**src/rtl/fetch_unit_pkg.sv**
```systemverilog
// Shared CPU constants for the fetch stage, decoder and PCU.
// The package holds the default widths, the NOP opcode and the fetch state encoding.
package fetch_unit_pkg;

  localparam int DEFAULT_ADDR_W  = 12;
  localparam int DEFAULT_DATA_W  = 8;
  localparam int DEFAULT_TIMEOUT = 15;

  // Opcode that the instruction register holds after reset or a squashed fetch.
  localparam logic [7:0] NOP_OPCODE = 8'h00;

  typedef enum logic [1:0] {
    IDLE  = 2'd0,
    REQ   = 2'd1,
    ERROR = 2'd2
  } fetch_state_t;

endpackage

```
**src/rtl/fetch_unit_if.sv**
```systemverilog
// Bundles the PCU-side, program-memory-side and decoder-side signals of the fetch stage.
//
// Memory handshake: mem_req is high for as long as a read is outstanding, and
// mem_addr is held stable for that whole time. A read completes in the cycle
// where mem_req and mem_ack are both high. mem_rdata is only meaningful in that
// cycle. The memory may keep mem_ack low to insert wait states. If mem_req drops
// without an ack, the memory abandons the read.
interface fetch_unit_if
  import fetch_unit_pkg::*;
#(
  parameter int ADDR_W = DEFAULT_ADDR_W,
  parameter int DATA_W = DEFAULT_DATA_W
);

  logic [ADDR_W-1:0] address;
  logic              branch;
  logic [ADDR_W-1:0] mem_addr;
  logic              mem_req;
  logic              mem_ack;
  logic [DATA_W-1:0] mem_rdata;
  logic [DATA_W-1:0] instruction_out;
  logic              instr_valid;
  logic              stall;
  logic              fetch_error;
  fetch_state_t      state;

  // Fetch unit side.
  modport master (
    input  address, branch, mem_ack, mem_rdata,
    output mem_addr, mem_req, instruction_out, instr_valid, stall, fetch_error, state
  );

  // Environment side: the PCU, the decoder and the program memory.
  modport slave (
    output address, branch, mem_ack, mem_rdata,
    input  mem_addr, mem_req, instruction_out, instr_valid, stall, fetch_error, state
  );

endinterface

```
**src/rtl/fetch_unit.sv**
```systemverilog
// Instruction fetch stage. It reads the byte at the PCU address from program memory
// using a req/ack handshake. The returned byte is latched into the instruction
// register. The PCU is held while memory is busy, a wrong-path byte is squashed on a
// taken jump, and the stage locks into ERROR if memory never answers.
module fetch_unit
  import fetch_unit_pkg::*;
#(
  parameter int               ADDR_W   = DEFAULT_ADDR_W,
  parameter int               DATA_W   = DEFAULT_DATA_W,
  parameter logic [DATA_W-1:0] NOP_INSN = DATA_W'(NOP_OPCODE),
  parameter int               TIMEOUT  = DEFAULT_TIMEOUT
) (
  input logic          clock,
  input logic          reset,
  fetch_unit_if.master bus
);

  localparam int CNT_W = $clog2(TIMEOUT + 1);

  fetch_state_t      state;
  logic [CNT_W-1:0]  wait_cnt;
  logic              error_q;
  logic [DATA_W-1:0] insn_q;
  logic              valid_q;
  logic [ADDR_W-1:0] fetch_addr;
  logic              fire;
  logic              timeout_hit;

  // The PCU keeps address stable while stalled, so it can feed memory directly.
  assign fetch_addr   = bus.address;
  assign bus.mem_addr = fetch_addr;

  assign fire = (state == REQ) && bus.mem_ack;

  // This is the last wait cycle allowed. An ack in this same cycle still wins.
  assign timeout_hit = (state == REQ) && !bus.mem_ack &&
                       (wait_cnt == CNT_W'(TIMEOUT - 1));

  // The request is a decode of the async-reset state register, so reset drops it at once.
  assign bus.mem_req         = (state == REQ);
  assign bus.stall           = !fire;
  assign bus.fetch_error     = error_q;
  assign bus.instruction_out = insn_q;
  assign bus.instr_valid     = valid_q;
  assign bus.state           = state;

  // Fetch control: IDLE settle cycle, request and wait counting, and a sticky timeout lock.
  always_ff @(posedge clock or posedge reset) begin
    if (reset) begin
      state    <= IDLE;
      wait_cnt <= '0;
      error_q  <= 1'b0;
    end else begin
      case (state)
        IDLE: begin
          state    <= REQ;
          wait_cnt <= '0;
        end
        REQ: begin
          if (bus.mem_ack) begin
            wait_cnt <= '0;
          end else if (timeout_hit) begin
            state    <= ERROR;
            wait_cnt <= CNT_W'(TIMEOUT);
            error_q  <= 1'b1;
          end else begin
            wait_cnt <= wait_cnt + CNT_W'(1);
          end
        end
        ERROR: begin
          state   <= ERROR;
          error_q <= 1'b1;
        end
        default: begin
          state    <= IDLE;
          wait_cnt <= '0;
        end
      endcase
    end
  end

  // Instruction register: loads on fire, loads NOP on a taken jump, and holds across stalls.
  always_ff @(posedge clock or posedge reset) begin
    if (reset) begin
      insn_q  <= NOP_INSN;
      valid_q <= 1'b0;
    end else if (fire) begin
      if (bus.branch) begin
        insn_q  <= NOP_INSN;
        valid_q <= 1'b0;
      end else begin
        insn_q  <= bus.mem_rdata;
        valid_q <= 1'b1;
      end
    end else if (timeout_hit) begin
      valid_q <= 1'b0;
    end
  end

endmodule

```
**src/flat_wrapper.sv**
```systemverilog
// flat-port wrapper written by rule: the top's interface ports become plain ports
module fetch_unit_flat import fetch_unit_pkg::*;
#(
  parameter int               ADDR_W   = DEFAULT_ADDR_W,
  parameter int               DATA_W   = DEFAULT_DATA_W,
  parameter logic [DATA_W-1:0] NOP_INSN = DATA_W'(NOP_OPCODE),
  parameter int               TIMEOUT  = DEFAULT_TIMEOUT
)
  (clock, reset, bus_address, bus_branch, bus_mem_ack, bus_mem_rdata, bus_mem_addr, bus_mem_req, bus_instruction_out, bus_instr_valid, bus_stall, bus_fetch_error, bus_state);
  fetch_unit_if #(.ADDR_W(ADDR_W), .DATA_W(DATA_W)) bus_i ();
  input logic clock;
  input logic reset;
  input wire logic [$bits(bus_i.address)-1:0] bus_address;
  input wire logic [$bits(bus_i.branch)-1:0] bus_branch;
  input wire logic [$bits(bus_i.mem_ack)-1:0] bus_mem_ack;
  input wire logic [$bits(bus_i.mem_rdata)-1:0] bus_mem_rdata;
  output wire logic [$bits(bus_i.mem_addr)-1:0] bus_mem_addr;
  output wire logic [$bits(bus_i.mem_req)-1:0] bus_mem_req;
  output wire logic [$bits(bus_i.instruction_out)-1:0] bus_instruction_out;
  output wire logic [$bits(bus_i.instr_valid)-1:0] bus_instr_valid;
  output wire logic [$bits(bus_i.stall)-1:0] bus_stall;
  output wire logic [$bits(bus_i.fetch_error)-1:0] bus_fetch_error;
  output wire logic [$bits(bus_i.state)-1:0] bus_state;
  assign bus_i.address = bus_address;
  assign bus_i.branch = bus_branch;
  assign bus_i.mem_ack = bus_mem_ack;
  assign bus_i.mem_rdata = bus_mem_rdata;
  assign bus_mem_addr = bus_i.mem_addr;
  assign bus_mem_req = bus_i.mem_req;
  assign bus_instruction_out = bus_i.instruction_out;
  assign bus_instr_valid = bus_i.instr_valid;
  assign bus_stall = bus_i.stall;
  assign bus_fetch_error = bus_i.fetch_error;
  assign bus_state = bus_i.state;
  fetch_unit #(.ADDR_W(ADDR_W), .DATA_W(DATA_W), .NOP_INSN(NOP_INSN), .TIMEOUT(TIMEOUT)) u_core (.clock(clock), .reset(reset), .bus(bus_i));
endmodule
```
**config.mk**
```make
export PLATFORM = asap7
export DESIGN_NAME = fetch_unit_flat
export DESIGN_NICKNAME = d
export VERILOG_FILES = /design/src/rtl/fetch_unit_pkg.sv /design/src/rtl/fetch_unit_if.sv /design/src/rtl/fetch_unit.sv /design/src/flat_wrapper.sv
export SDC_FILE = /design/constraint.sdc
export NUM_CORES = 1
export LEC_CHECK = 0
export BUFFER_PORTS_ARGS = -buffer_cell BUFx4_ASAP7_75t_R
export CELL_PAD_IN_SITES_DETAIL_PLACEMENT = 0
export CELL_PAD_IN_SITES_GLOBAL_PLACEMENT = 2
export CORE_UTILIZATION = 26
export CORNER = TC
export CTS_CLUSTER_SIZE = 20
export DETAILED_ROUTE_END_ITERATION = 16
export PLACE_DENSITY = 0.75
export SLEW_MARGIN = 20
export SYNTH_ARGS = -nofsm -noshare
export SYNTH_HDL_FRONTEND = slang
export SYNTH_SLANG_ARGS = --single-unit
```
**constraint.sdc**
```tcl
# times in ps, capacitances in fF
create_clock -name clock -period 310 [get_ports clock]
set_input_delay 77.5 -clock clock [delete_from_list [all_inputs] [get_ports clock]]
set_output_delay 77.5 -clock clock [all_outputs]
set_load 2 [all_outputs]
```
Word-level counts from Yosys, hierarchy flattened

Index checks and enable logic that the tools add are counted.

Add/subtract/negate cells: 1
Equal/unequal tests: 5
Mux-type cells: 13
Reductions and logical operators: 10

Operators by type and width:

| operator                                                                | count |
|---|---|
| 4-bit two-way mux                                                       | 2 |
| 8-bit two-way mux                                                       | 1 |
| 4-bit case mux with 2 select lines                                      | 1 |
| 2-bit case mux with 3 select lines                                      | 1 |
| 1-bit two-way mux                                                       | 5 |
| 4-bit by 1-bit adder with 4-bit output, second input constant           | 1 |
| 4-bit == test, second input constant                                    | 1 |
| 2-bit two-way mux                                                       | 2 |
| 2-bit nonzero test                                                      | 2 |
| 1-bit logical AND                                                       | 3 |
| 3-bit AND reduction                                                     | 1 |
| 2-bit by 1-bit == test with 1-bit output, second input constant         | 1 |
| 2-bit == test, second input constant                                    | 1 |
| 1-bit zero test                                                         | 2 |
| 2-bit zero test                                                         | 1 |
| 2-bit by 1-bit inequality test with 1-bit output, second input constant | 1 |
| 2-bit inequality test, second input constant                            | 1 |
| 1-bit case mux with 2 select lines                                      | 1 |
| 2-bit AND reduction                                                     | 1 |

Register bits: 16
Output and inout port bits: 26
Word-level logic and storage cells: 34

Logic depth before layout (Yosys ltp)

Gate-level depths: netlist of the first run.

Word-level depth: 6
Mapped depth: 6
Gate-level depth less buffers: 5

Worst setup path after synthesis of the first run

Ideal clock, no wire load.

Kind: register to output
Start: reg u_core.state[0], in the netlist u_core.bus.state[0]
End: out bus_stall
Arrival time: 167.4 ps
Required time: 232.5 ps
Setup slack: 65.1 ps
Stages on the path, launching flop included: 5
Buffers on the path: 1
Path through: DFFASRHQNx1 > INVx3 > AND3x1 > BUFx3 > INVx2

Longest elaborated chain between the ends: 3

RTL lines:

| item                                     | RTL line           | RTL |
|---|---|---|
| start, declared                          | fetch_unit.sv:20   | `fetch_state_t state;` |
| start signal, assigned                   | fetch_unit.sv:50   | `state <= IDLE;` |
| start signal, assigned                   | fetch_unit.sv:56   | `state <= REQ;` |
| start signal, assigned                   | fetch_unit.sv:63   | `state <= ERROR;` |
| 2-bit by 1-bit == test with 1-bit output | fetch_unit.sv:33   | `assign fire = (state == REQ) && bus.mem_ack;` |
| 1-bit logical AND                        | fetch_unit.sv:33   |  |
| 1-bit zero test                          | fetch_unit.sv:41   | `assign bus.stall = !fire;` |
| end, declared                            | flat_wrapper.sv:21 | `output wire logic [$bits(bus_i.stall)-1:0] bus_stall;` |

Every way passes these cells.

Worst setup path after layout of the first run

Start: reg u_core.state[1], in the netlist u_core.bus.state[1]
End: out bus_stall

Same word-level chain as after synthesis.

==> metrics.md, run 1 <==
| Metric | Value |
|---|---|
| Cts bufs inserted | `3` |
| Max-cap viol count | `0` |
| Part of the power in the clock network | `37.2%` |
| Clk pin slew, worst setup/hold paths | `approximately 27 ps` |
| Largest family of logic cells by synthesized area | `simple AND/OR/NAND/NOR gates` |
| GR peak layer | `M2` |
| Port Buffers | `25` |
| Std-Cell Rows | `24` |
| Vias per cell | `5.02` |
| Core footprint | `43.0 um^2` |
| Setup violators final | `0` |
| Mapped Cells | `87` |
| Worst-path fanout max | `10` |
| Share of cells above drive strength 1 | `31.9%` |
| Die width | `approximately 8.7 um` |
| Req. time, crit path | `233 ps` |
| Grt total ovfl | `0` |
| Crit path kind | `reg2out` |
| Final Max Tran Viols | `0` |
| Post-synthesis simple-gate area fraction | `about 18%` |
| CTS root buf | `BUFx2` |
| GR Util M4 | `between 2 and 2.5%` |
| Antenna cells | `0` |
| Status | `completed` |
| Post-route cell area | `about 16 um^2` |
| Antenna-violating nets left | `0` |
| Initial Util | `27.1%` |
| Hpwl dp | `178 um` |
| Sw power | `0.0215 mW` |
| Synth warnings | `1` |
| Global-route wire length before repair | `roughly 370 um` |
| Largest net degree at the start of global routing | `17` |
| Post-synthesis cell type count | `18` |
| Die ar. | `roughly 76 um^2` |
| Worst clock skew | `roughly 3.3 ps` |
| Placed inst area | `15.4 um^2` |
| Cell Area, Synth | `11.6 um^2` |
| Int Power | `0.0531 mW` |
| Xor-xnor portion of the synthesized cell area | `0%` |
| R2R setup slack | `66 ps` |
| Final WL | `223 um` |
| Vias | `839` |
| Num ports | `50` |
| Sequential area share after synthesis | `52.1%` |
| CP startpoint kind | `flop` |
| Area Overhead vs Synth | `34.7%` |
| Rel. slew slack | `around three fifths` |
| Pwr Density | `4760 mW/mm^2` |
| Area of the multi-input gates | `3.70 um^2` |
| FF/Latch Area | `6.07 um^2` |
| M3 Use GR | `6.71%` |
| Setup TNS | `0 ps` |
| Detailed Route Iter0 Violations | `18` |
| Leak | `13.8 nW` |
| Power share of the combinational group | `9.5%` |
| Worst slew pin tran | `132 ps` |
| Fmax | `between 3 and 4 GHz` |
| Fin crit share | `a little over nine tenths` |
| Sw frac | `between 20% and 30%` |
| Flop pwr share | `53.2%` |
| CTS sink cnt | `16` |
| Nets | `145` |
| Maximum vdd drop | `0.000884 V` |
| Adder-Cell Fraction of Synth Area | `0%` |
| Crit path time final | `a little under 300 ps` |
| WL/cell | `approximately 1.3 um` |
| Clock Latency Late Sink | `43 ps` |
| CTS tree | `done` |
| CTS HTree Levels | `1` |
| CP Capture Type | `primary output` |
| Filler cell count | `212` |
| Number of synthesized register bits | `16` |
| Vias in the first global route | `802` |
| Total GRT Usage | `slightly below 4%` |
| RSZ-0062 raised after global routing | `false` |
| Overall power | `around 0.075 mW` |
| DR pass1 iterations | `2` |
| M2 usage | `8.03%` |
| Die H | `8.69 um` |
| Hold Vio Cnt, Final | `0` |
| Compound-Gate Fraction of Synth Area | `13.5%` |
| Tightest Hold Check Type | `reg2reg` |
| Worst-case clock buffer depth | `2` |
| DRC violations left | `0` |
| Arr. time, crit path | `219 ps` |
| Avg Cell Area, Syn | `0.134 um^2` |
| Placer Congestion | `~0.48` |
[cells by family after synthesis]
family          Yosys count
compound gates           16
other cells               1
simple gates             23
flops                    16
buf+inv                  31
[per-layer routing]
metal	routed length (um)	vias to the layer above
M7	0	-
M6	0	0
M5	15	2
M4	26	37
M3	97	47
M2	84	438
M1	-	315
[cell type report]
type	instances	area share, %
multi-input cells	39	23.6
repair buffers	27	17.4
flip-flops and latches	16	38.7
clock buffers	3	1.39
tie cells	16	4.46
inverters	18	5.58
well taps	48	8.92
[Yosys cell counts (all sizes together)]
cell type / count / area, um^2
AND2: 3 / 0.262
AND3: 9 / 0.787
AO21: 9 / 0.787
AO32: 1 / 0.117
BUF: 13 / 0.962
DFFASRHQN: 16 / 6.07
INV: 18 / 0.875
NAND2: 3 / 0.262
NAND3: 1 / 0.160
OA21: 2 / 0.204
OAI21: 4 / 0.467
OR3: 4 / 0.350
OR4: 3 / 0.306
TIEHI: 1 / 0.0437
[stage by stage]
| stage | setup WS, ps | hold slack, ps | cells | util, % |
|---|---|---|---|---|
| detailed placement | 44.4 | 56.5 | 163 | 35.7 |
| CTS | 11.2 | 55.5 | 167 | 36.4 |
| floorplan | 65.1 | 53.4 | 102 | - |
| global route | 2.21 | 56.8 | 167 | 36.4 |
| finish | 13.1 | 55.9 | 167 | 36.4 |
| global placement | 44.9 | 55.8 | 163 | 35.7 |
[path summary, 6_finish.rpt]
| path | startpoint | end | depth (start not counted) |
|---|---|---|---|
| setup / recovery | u_core.bus.state[1] | bus_stall | 3 |
| hold / removal | u_core.bus.fetch_error | u_core.bus.fetch_error | 1 |
| hold reg to reg | u_core.bus.fetch_error | u_core.bus.fetch_error | 1 |
| min in group asynchronous | reset | u_core.wait_cnt[0] | 2 |
| setup reg to reg | u_core.bus.state[1] | u_core.bus.instr_valid | 4 |
| max in group asynchronous | reset | u_core.bus.instruction_out[0] | 2 |
[registers in the layout, summed over array words and instances (netlist names)]
signal and flops:
u_core.bus.instr_valid 1, u_core.bus.fetch_error 1, u_core.bus.instruction_out 8, u_core.wait_cnt 4, u_core.bus.state 2
[power by group through the flow]
stage               clock network [mW]  registers [mW]  logic, mW
detailed placement                   0          0.0411    0.00718
global route                    0.0306          0.0397    0.00765
global placement                     0          0.0411    0.00717
finish                          0.0278          0.0397    0.00710
CTS                             0.0284          0.0397    0.00723
floorplan                            0          0.0411    0.00671
[critical path: stages, from the launching register on]
cell	delay, ps
DFFASRHQNx1	82
AND3x1	39
INVx2	21
BUFx4	34
[cells in the final DEF (no fill, tap or decap), drive strengths merged]
cell,synthesis,routed
AND2,3,3
AND3,9,9
AO21,9,9
AO32,1,1
BUF,13,30
DFFASRHQN,16,16
INV,18,18
NAND2,3,3
NAND3,1,1
OA21,2,2
OAI21,4,4
OR3,4,4
OR4,3,3
TIEHI,1,16
[what timing repair did]
item                       in CTS  in global routing
setup endpoints to repair       1                  0
setup buffers                   1                  0
hold buffers                    0                  0
hold endpoints to repair        0                  0
gates resized for setup         0                  0
No activity file was read; power rests on OpenSTA's default activity.
==> run 2: changes to the inputs <==
BUFFER_PORTS_ARGS = unset   (was -buffer_cell BUFx4_ASAP7_75t_R)
CORE_UTILIZATION = 35   (was 26)
DONT_BUFFER_PORTS = 1   (was unset)
PLACE_DENSITY = 0.74   (was 0.75)
==> metrics.md, run 2 (synthesis gave the netlist of run 1 again) <==
| Metric | Value |
|---|---|
| Max Used Layer | `M6` |
| Arr. time, crit path | `212 ps (was 219 ps)` |
| Worst slew pin tran | `131 ps (was 132 ps)` |
| Fmax | `3.45 GHz (was 3.37 GHz)` |
| Setup violators final | `0 (unchanged)` |
| R2R Path End | `u_core.bus.fetch_error (was u_core.bus.instr_valid)` |
| Vias | `748 (was 839)` |
| Worst-case clock buffer depth | `2 (unchanged)` |
| Initial Util | `35.9% (was 27.1%)` |
| CP Capture Type | `primary output (unchanged)` |
| Total GRT Usage | `4.60% (was 3.86%)` |
| WL/cell | `1.62 um (was 1.34 um)` |
| Std-Cell Rows | `21 (was 24)` |
| Leak | `8.97 nW (was 13.8 nW)` |
| Die ar. | `60.4 um^2 (was 75.6 um^2)` |
| Area Overhead vs Synth | `10.5% (was 34.7%)` |
| Maximum vdd drop | `0.00247 V (was 0.000884 V)` |
| CTS sink cnt | `16 (unchanged)` |
| Antenna cells | `0 (unchanged)` |
| M4 Wirelength | `29 um (was 26 um)` |
| Hold path depth | `1 (unchanged)` |
| Hold_buf cts | `0 (unchanged)` |
| Global-route wire length before repair | `337 um (was 369 um)` |
| Post-CTS Setup Bufs | `0 (was 1)` |
| Clock Latency Late Sink | `42 ps (was 43 ps)` |
| Detailed Route Iter0 Violations | `13 (was 18)` |
| Vias in the first global route | `706 (was 802)` |
| M2 WL | `76 um (was 84 um)` |
| Worst r2r src | `u_core.bus.state[1] (unchanged)` |
| Die H | `7.77 um (was 8.69 um)` |
| Final worst slack | `20.1 ps (was 13.1 ps)` |
| Num ports | `50 (unchanged)` |
| Clk pin slew, worst setup/hold paths | `26 ps (was 27 ps)` |
| Nets | `119 (was 145)` |
| Largest register FFs | `8 (unchanged)` |
| Setup slack at placement | `66.2 ps (was 44.4 ps)` |
| Filler cell count | `182 (was 212)` |
| Most frequent cells in the layout | `DFFASRHQNx1 (16), TIEHIx1 (16), INVx1 (15) (was BUFx4 (25), DFFASRHQNx1 (16), TIEHIx1 (16))` |
| Port Buffers | `0 (was 25)` |
| RSZ-0062 raised after global routing | `false (unchanged)` |
| Die width | `7.77 um (was 8.69 um)` |
| Fin crit share | `93.5% (was 95.8%)` |
| Antenna-violating nets left | `0 (unchanged)` |
| Final Max Tran Viols | `0 (unchanged)` |
| DRC violations left | `0 (unchanged)` |
| Largest net degree at the start of global routing | `17 (unchanged)` |
| M3 WL | `90 um (was 97 um)` |
| End-of-flow core utilization | `39.7% (was 36.4%)` |
| Crit path kind | `reg2out (unchanged)` |
| CTS tree | `done (unchanged)` |
| Cts bufs inserted | `3 (unchanged)` |
| Placer Congestion | `0.473 (was 0.483)` |
| Worst clock skew | `2.46 ps (was 3.30 ps)` |
| CTS HTree Levels | `1 (unchanged)` |
| Tightest Hold Check Type | `in2reg (was reg2reg)` |
| Worst-path fanout max | `10 (unchanged)` |
| Status | `completed (unchanged)` |
| Final WL | `219 um (was 223 um)` |
| Capture point of the worst path | `bus_stall (unchanged)` |
| Vias per cell | `5.54 (was 5.02)` |
| R2R setup slack | `68 ps (was 66 ps)` |
| Grt total ovfl | `0 (unchanged)` |
| CTS root buf | `BUFx2 (unchanged)` |
| Hpwl dp | `175 um (was 178 um)` |
| CP startpoint kind | `flop (unchanged)` |
| Reg2Reg Depth | `4 (unchanged)` |
| Rel. slew slack | `59.0% (was 58.6%)` |
| Max-cap viol count | `0 (unchanged)` |
| Pwr Density | `5470 mW/mm^2 (was 4760 mW/mm^2)` |
| Hold Vio Cnt, Final | `0 (unchanged)` |
| Share of cells above drive strength 1 | `12.9% (was 31.9%)` |
| Crit path from | `u_core.bus.state[0] (was u_core.bus.state[1])` |
| Req. time, crit path | `233 ps (about the same)` |
| Crit path time final | `290 ps (was 297 ps)` |
| Setup TNS | `0 ps (unchanged)` |
| Core footprint | `32.5 um^2 (was 43.0 um^2)` |
| DR pass1 iterations | `2 (unchanged)` |
| Number of gates resized after CTS | `0 (unchanged)` |
[run 2: cell types whose count changed in the layout (fill, tap and decap cells not counted), sizes merged]
cell,previous run,this run
BUF,30,4
[run 2: worst min-delay path by stage]
stage / startpoint / to / slack [ps]
final: bus_mem_ack / u_core.bus.instr_valid / 38
after global routing: bus_mem_ack / u_core.bus.instr_valid / 36
after CTS: bus_mem_ack / u_core.bus.instr_valid / 37
after detailed placement: u_core.bus.fetch_error / u_core.bus.fetch_error / 57
after global placement: u_core.bus.fetch_error / u_core.bus.fetch_error / 57
after floorplan: u_core.bus.fetch_error / u_core.bus.fetch_error / 53
[run 2: through the flow]
step	power, mW	area, um^2	hold WS (ps)	std cells
after global routing	0.0731	12.9	35.8	135
after floorplan	0.0478	12.3	53.4	102
after global placement	0.0442	12.7	56.7	132
final	0.0705	12.9	38.3	135
after detailed placement	0.0442	12.7	56.8	132
after CTS	0.0716	12.9	36.9	135
[run 2: power breakdown]
part | leakage (nW) | total (mW) | internal, mW | switching (mW)
logic | 6.12 | 0.00311 | 0.0000762 | 0.00302
registers | 2.65 | 0.0397 | 0.0397 | 0
clock network | 0.205 | 0.0276 | 0.0101 | 0.0175
[run 2: area by class of cell]
cell class	instances	area (um^2)	area share, %
Sequential cell	16	6.07	47.1
Multi-Input combinational cell	39	3.70	28.8
Tap cell	42	1.22	9.51
Inverter	18	0.875	6.80
Tie cell	16	0.700	5.44
Clock buffer	3	0.219	1.70
Timing Repair Buffer	1	0.0875	0.680
[run 2: per-layer routing]
| layer | vias up | global-route usage, % |
|---|---|---|
| M1 | 263 | - |
| M2 | 393 | 8.71 |
| M3 | 48 | 8.14 |
| M4 | 40 | 3.36 |
| M5 | 4 | 2.69 |
| M6 | 0 | 0.217 |
| M7 | - | 0 |
[run 2: worst max-delay path, cell delays in order, from the launching register on]
cell and delay [ps]:
DFFASRHQNx1 88, INVx3 23, AND3x1 34, INVx2 23
==> run 3: changes to the inputs <==
CORE_ASPECT_RATIO = 1.25   (was unset)
CORE_UTILIZATION = 30   (was 35)
PLACE_DENSITY = 0.65   (was 0.74)
==> metrics.md, run 3 (synthesis gave the netlist of run 1 again) <==
| Metric | Value |
|---|---|
| Status | `completed (unchanged)` |
| CTS sink cnt | `16 (unchanged)` |
| Cts bufs inserted | `3 (unchanged)` |
| Max-cap viol count | `0 (unchanged)` |
| Fin crit share | `93.2% (was 93.5%)` |
| Placed inst area | `12.9 um^2 (was 12.7 um^2)` |
| Maximum vdd drop | `0.00188 V (was 0.00247 V)` |
| Fmax | `3.46 GHz (was 3.45 GHz)` |
| DR pass1 iterations | `2 (unchanged)` |
| CTS root buf | `BUFx2 (unchanged)` |
| Worst-path fanout max | `10 (unchanged)` |
| Post-route cell area | `13.1 um^2 (was 12.9 um^2)` |
| R2R setup slack | `63 ps (was 68 ps)` |
| Crit-path max cell delay | `87 ps (was 88 ps)` |
| Die width | `7.57 um (was 7.77 um)` |
| Hold path depth | `1 (unchanged)` |
| CP Capture Type | `primary output (unchanged)` |
| Vias in the first global route | `727 (was 706)` |
| Worst slew pin tran | `138 ps (was 131 ps)` |
| Max Used Layer | `M5 (was M6)` |
| Port Buffers | `0 (unchanged)` |
| CTS tree | `done (unchanged)` |
| Most frequent cells in the layout | `DFFASRHQNx1 (16), TIEHIx1 (16), INVx1 (15) (unchanged)` |
| Die H | `8.97 um (was 7.77 um)` |
| M3 WL | `93 um (was 90 um)` |
| Hold Path End | `u_core.bus.instr_valid (unchanged)` |
| Crit path kind | `reg2out (unchanged)` |
| Share of cells above drive strength 1 | `12.9% (unchanged)` |
| Worst r2r src | `u_core.bus.state[1] (unchanged)` |
| CP max-delay cell | `DFFASRHQNx1 (unchanged)` |
| Grt total ovfl | `0 (unchanged)` |
| Worst clock skew | `3.30 ps (was 2.46 ps)` |
| R2R Path End | `u_core.bus.instr_valid (was u_core.bus.fetch_error)` |
| Number of gates resized after CTS | `0 (unchanged)` |
| Die ar. | `67.9 um^2 (was 60.4 um^2)` |
| Global-route wire length before repair | `348 um (was 337 um)` |
| Hold Vio Cnt, Final | `0 (unchanged)` |
| Vias | `734 (was 748)` |
| CP startpoint kind | `flop (unchanged)` |
| Pwr Density | `5370 mW/mm^2 (was 5470 mW/mm^2)` |
| Clk pin slew, worst setup/hold paths | `26 ps (about the same)` |
| Hold slack final | `38.2 ps (was 38.3 ps)` |
| Std-Cell Rows | `25 (was 21)` |
| Req. time, crit path | `233 ps (about the same)` |
| Setup slack at placement | `65.2 ps (was 66.2 ps)` |
| Area Overhead vs Synth | `12.5% (was 10.5%)` |
| Nets | `119 (unchanged)` |
| Largest register FFs | `8 (unchanged)` |
| Rel. slew slack | `56.7% (was 59.0%)` |
| Crit path time final | `289 ps (was 290 ps)` |
| Final Max Tran Viols | `0 (unchanged)` |
| Clock Latency Late Sink | `43 ps (was 42 ps)` |
| Num ports | `50 (unchanged)` |
| Setup violators final | `0 (unchanged)` |
| Final WL | `216 um (was 219 um)` |
| Setup TNS | `0 ps (unchanged)` |
| Hold_buf cts | `0 (unchanged)` |
| Final worst slack | `21.2 ps (was 20.1 ps)` |
| Core footprint | `37.2 um^2 (was 32.5 um^2)` |
| Tightest Hold Check Type | `in2reg (unchanged)` |
| Leak | `8.97 nW (unchanged)` |
| RSZ-0062 raised after global routing | `false (unchanged)` |
| Vias per cell | `5.13 (was 5.54)` |
| Arr. time, crit path | `211 ps (was 212 ps)` |
| Overall power | `0.0704 mW (was 0.0705 mW)` |
| Initial Util | `31.3% (was 35.9%)` |
| M4 Wirelength | `28 um (was 29 um)` |
| CTS HTree Levels | `1 (unchanged)` |
| Hpwl dp | `170 um (was 175 um)` |
| Reg2Reg Depth | `4 (unchanged)` |
| WL/cell | `1.51 um (was 1.62 um)` |
| Total GRT Usage | `4.26% (was 4.60%)` |
| M2 WL | `75 um (was 76 um)` |
| Hold Startpoint | `bus_mem_ack (unchanged)` |
| Post-CTS Setup Bufs | `0 (unchanged)` |
| Largest net degree at the start of global routing | `17 (unchanged)` |
| Detailed Route Iter0 Violations | `18 (was 13)` |
| DRC violations left | `0 (unchanged)` |
| Placer Congestion | `0.486 (was 0.473)` |
| Worst-case clock buffer depth | `2 (unchanged)` |
| Antenna-violating nets left | `0 (unchanged)` |
| CP Cell Sequence | `INVx3 -> AND3x1 -> INVx2 (unchanged)` |
| Antenna cells | `0 (unchanged)` |
[run 3: layout make-up]
cell class	count	area [um^2]
well taps	50	1.46
tie cells	16	0.700
inverters	18	0.875
multi-input cells	39	3.70
clock buffers	3	0.219
fillers	197	24.1
repair buffers	1	0.0875
flip-flops and latches	16	6.07
[run 3: layer usage]
metal	up-vias	track usage (%)
M2	385	7.80
M6	0	0
M7	-	0
M4	42	2.24
M5	0	3.12
M3	44	7.92
M1	263	-
[run 3: worst max-delay path by stage]
| stage | depth (start not counted) | from | endpoint | slack, ps |
|---|---|---|---|---|
| floorplan | 4 | u_core.bus.state[0] | bus_stall | 65 |
| global placement | 4 | u_core.bus.state[1] | u_core.bus.fetch_error | 67 |
| detailed placement | 4 | u_core.bus.state[1] | u_core.bus.fetch_error | 65 |
| CTS | 3 | u_core.bus.state[0] | bus_stall | 18 |
| global route | 3 | u_core.bus.state[0] | bus_stall | 12 |
| finish | 3 | u_core.bus.state[0] | bus_stall | 21 |
[run 3: report_power, final]
group          switching, mW  internal [mW]  total (mW)
Sequential                 0         0.0397      0.0397
Clock                 0.0175         0.0101      0.0275
Combinational        0.00305      0.0000762     0.00313
Total                 0.0205         0.0499      0.0704
[run 3: critical path, delay by kind of cell (launching register included)]
kind | cells | cell delay [ps]
flip-flops | 1 | 87
buffers and inverters | 2 | 46
AND/OR/NAND/NOR | 1 | 34
[run 3: through the flow]
stage | utilization [%] | instances
6_report | 35.3 | 143
5_1_grt | 35.3 | 143
4_1_cts | 35.3 | 143
3_5_place_dp | 34.7 | 140
3_3_place_gp | 34.7 | 140
2_1_floorplan | - | 102
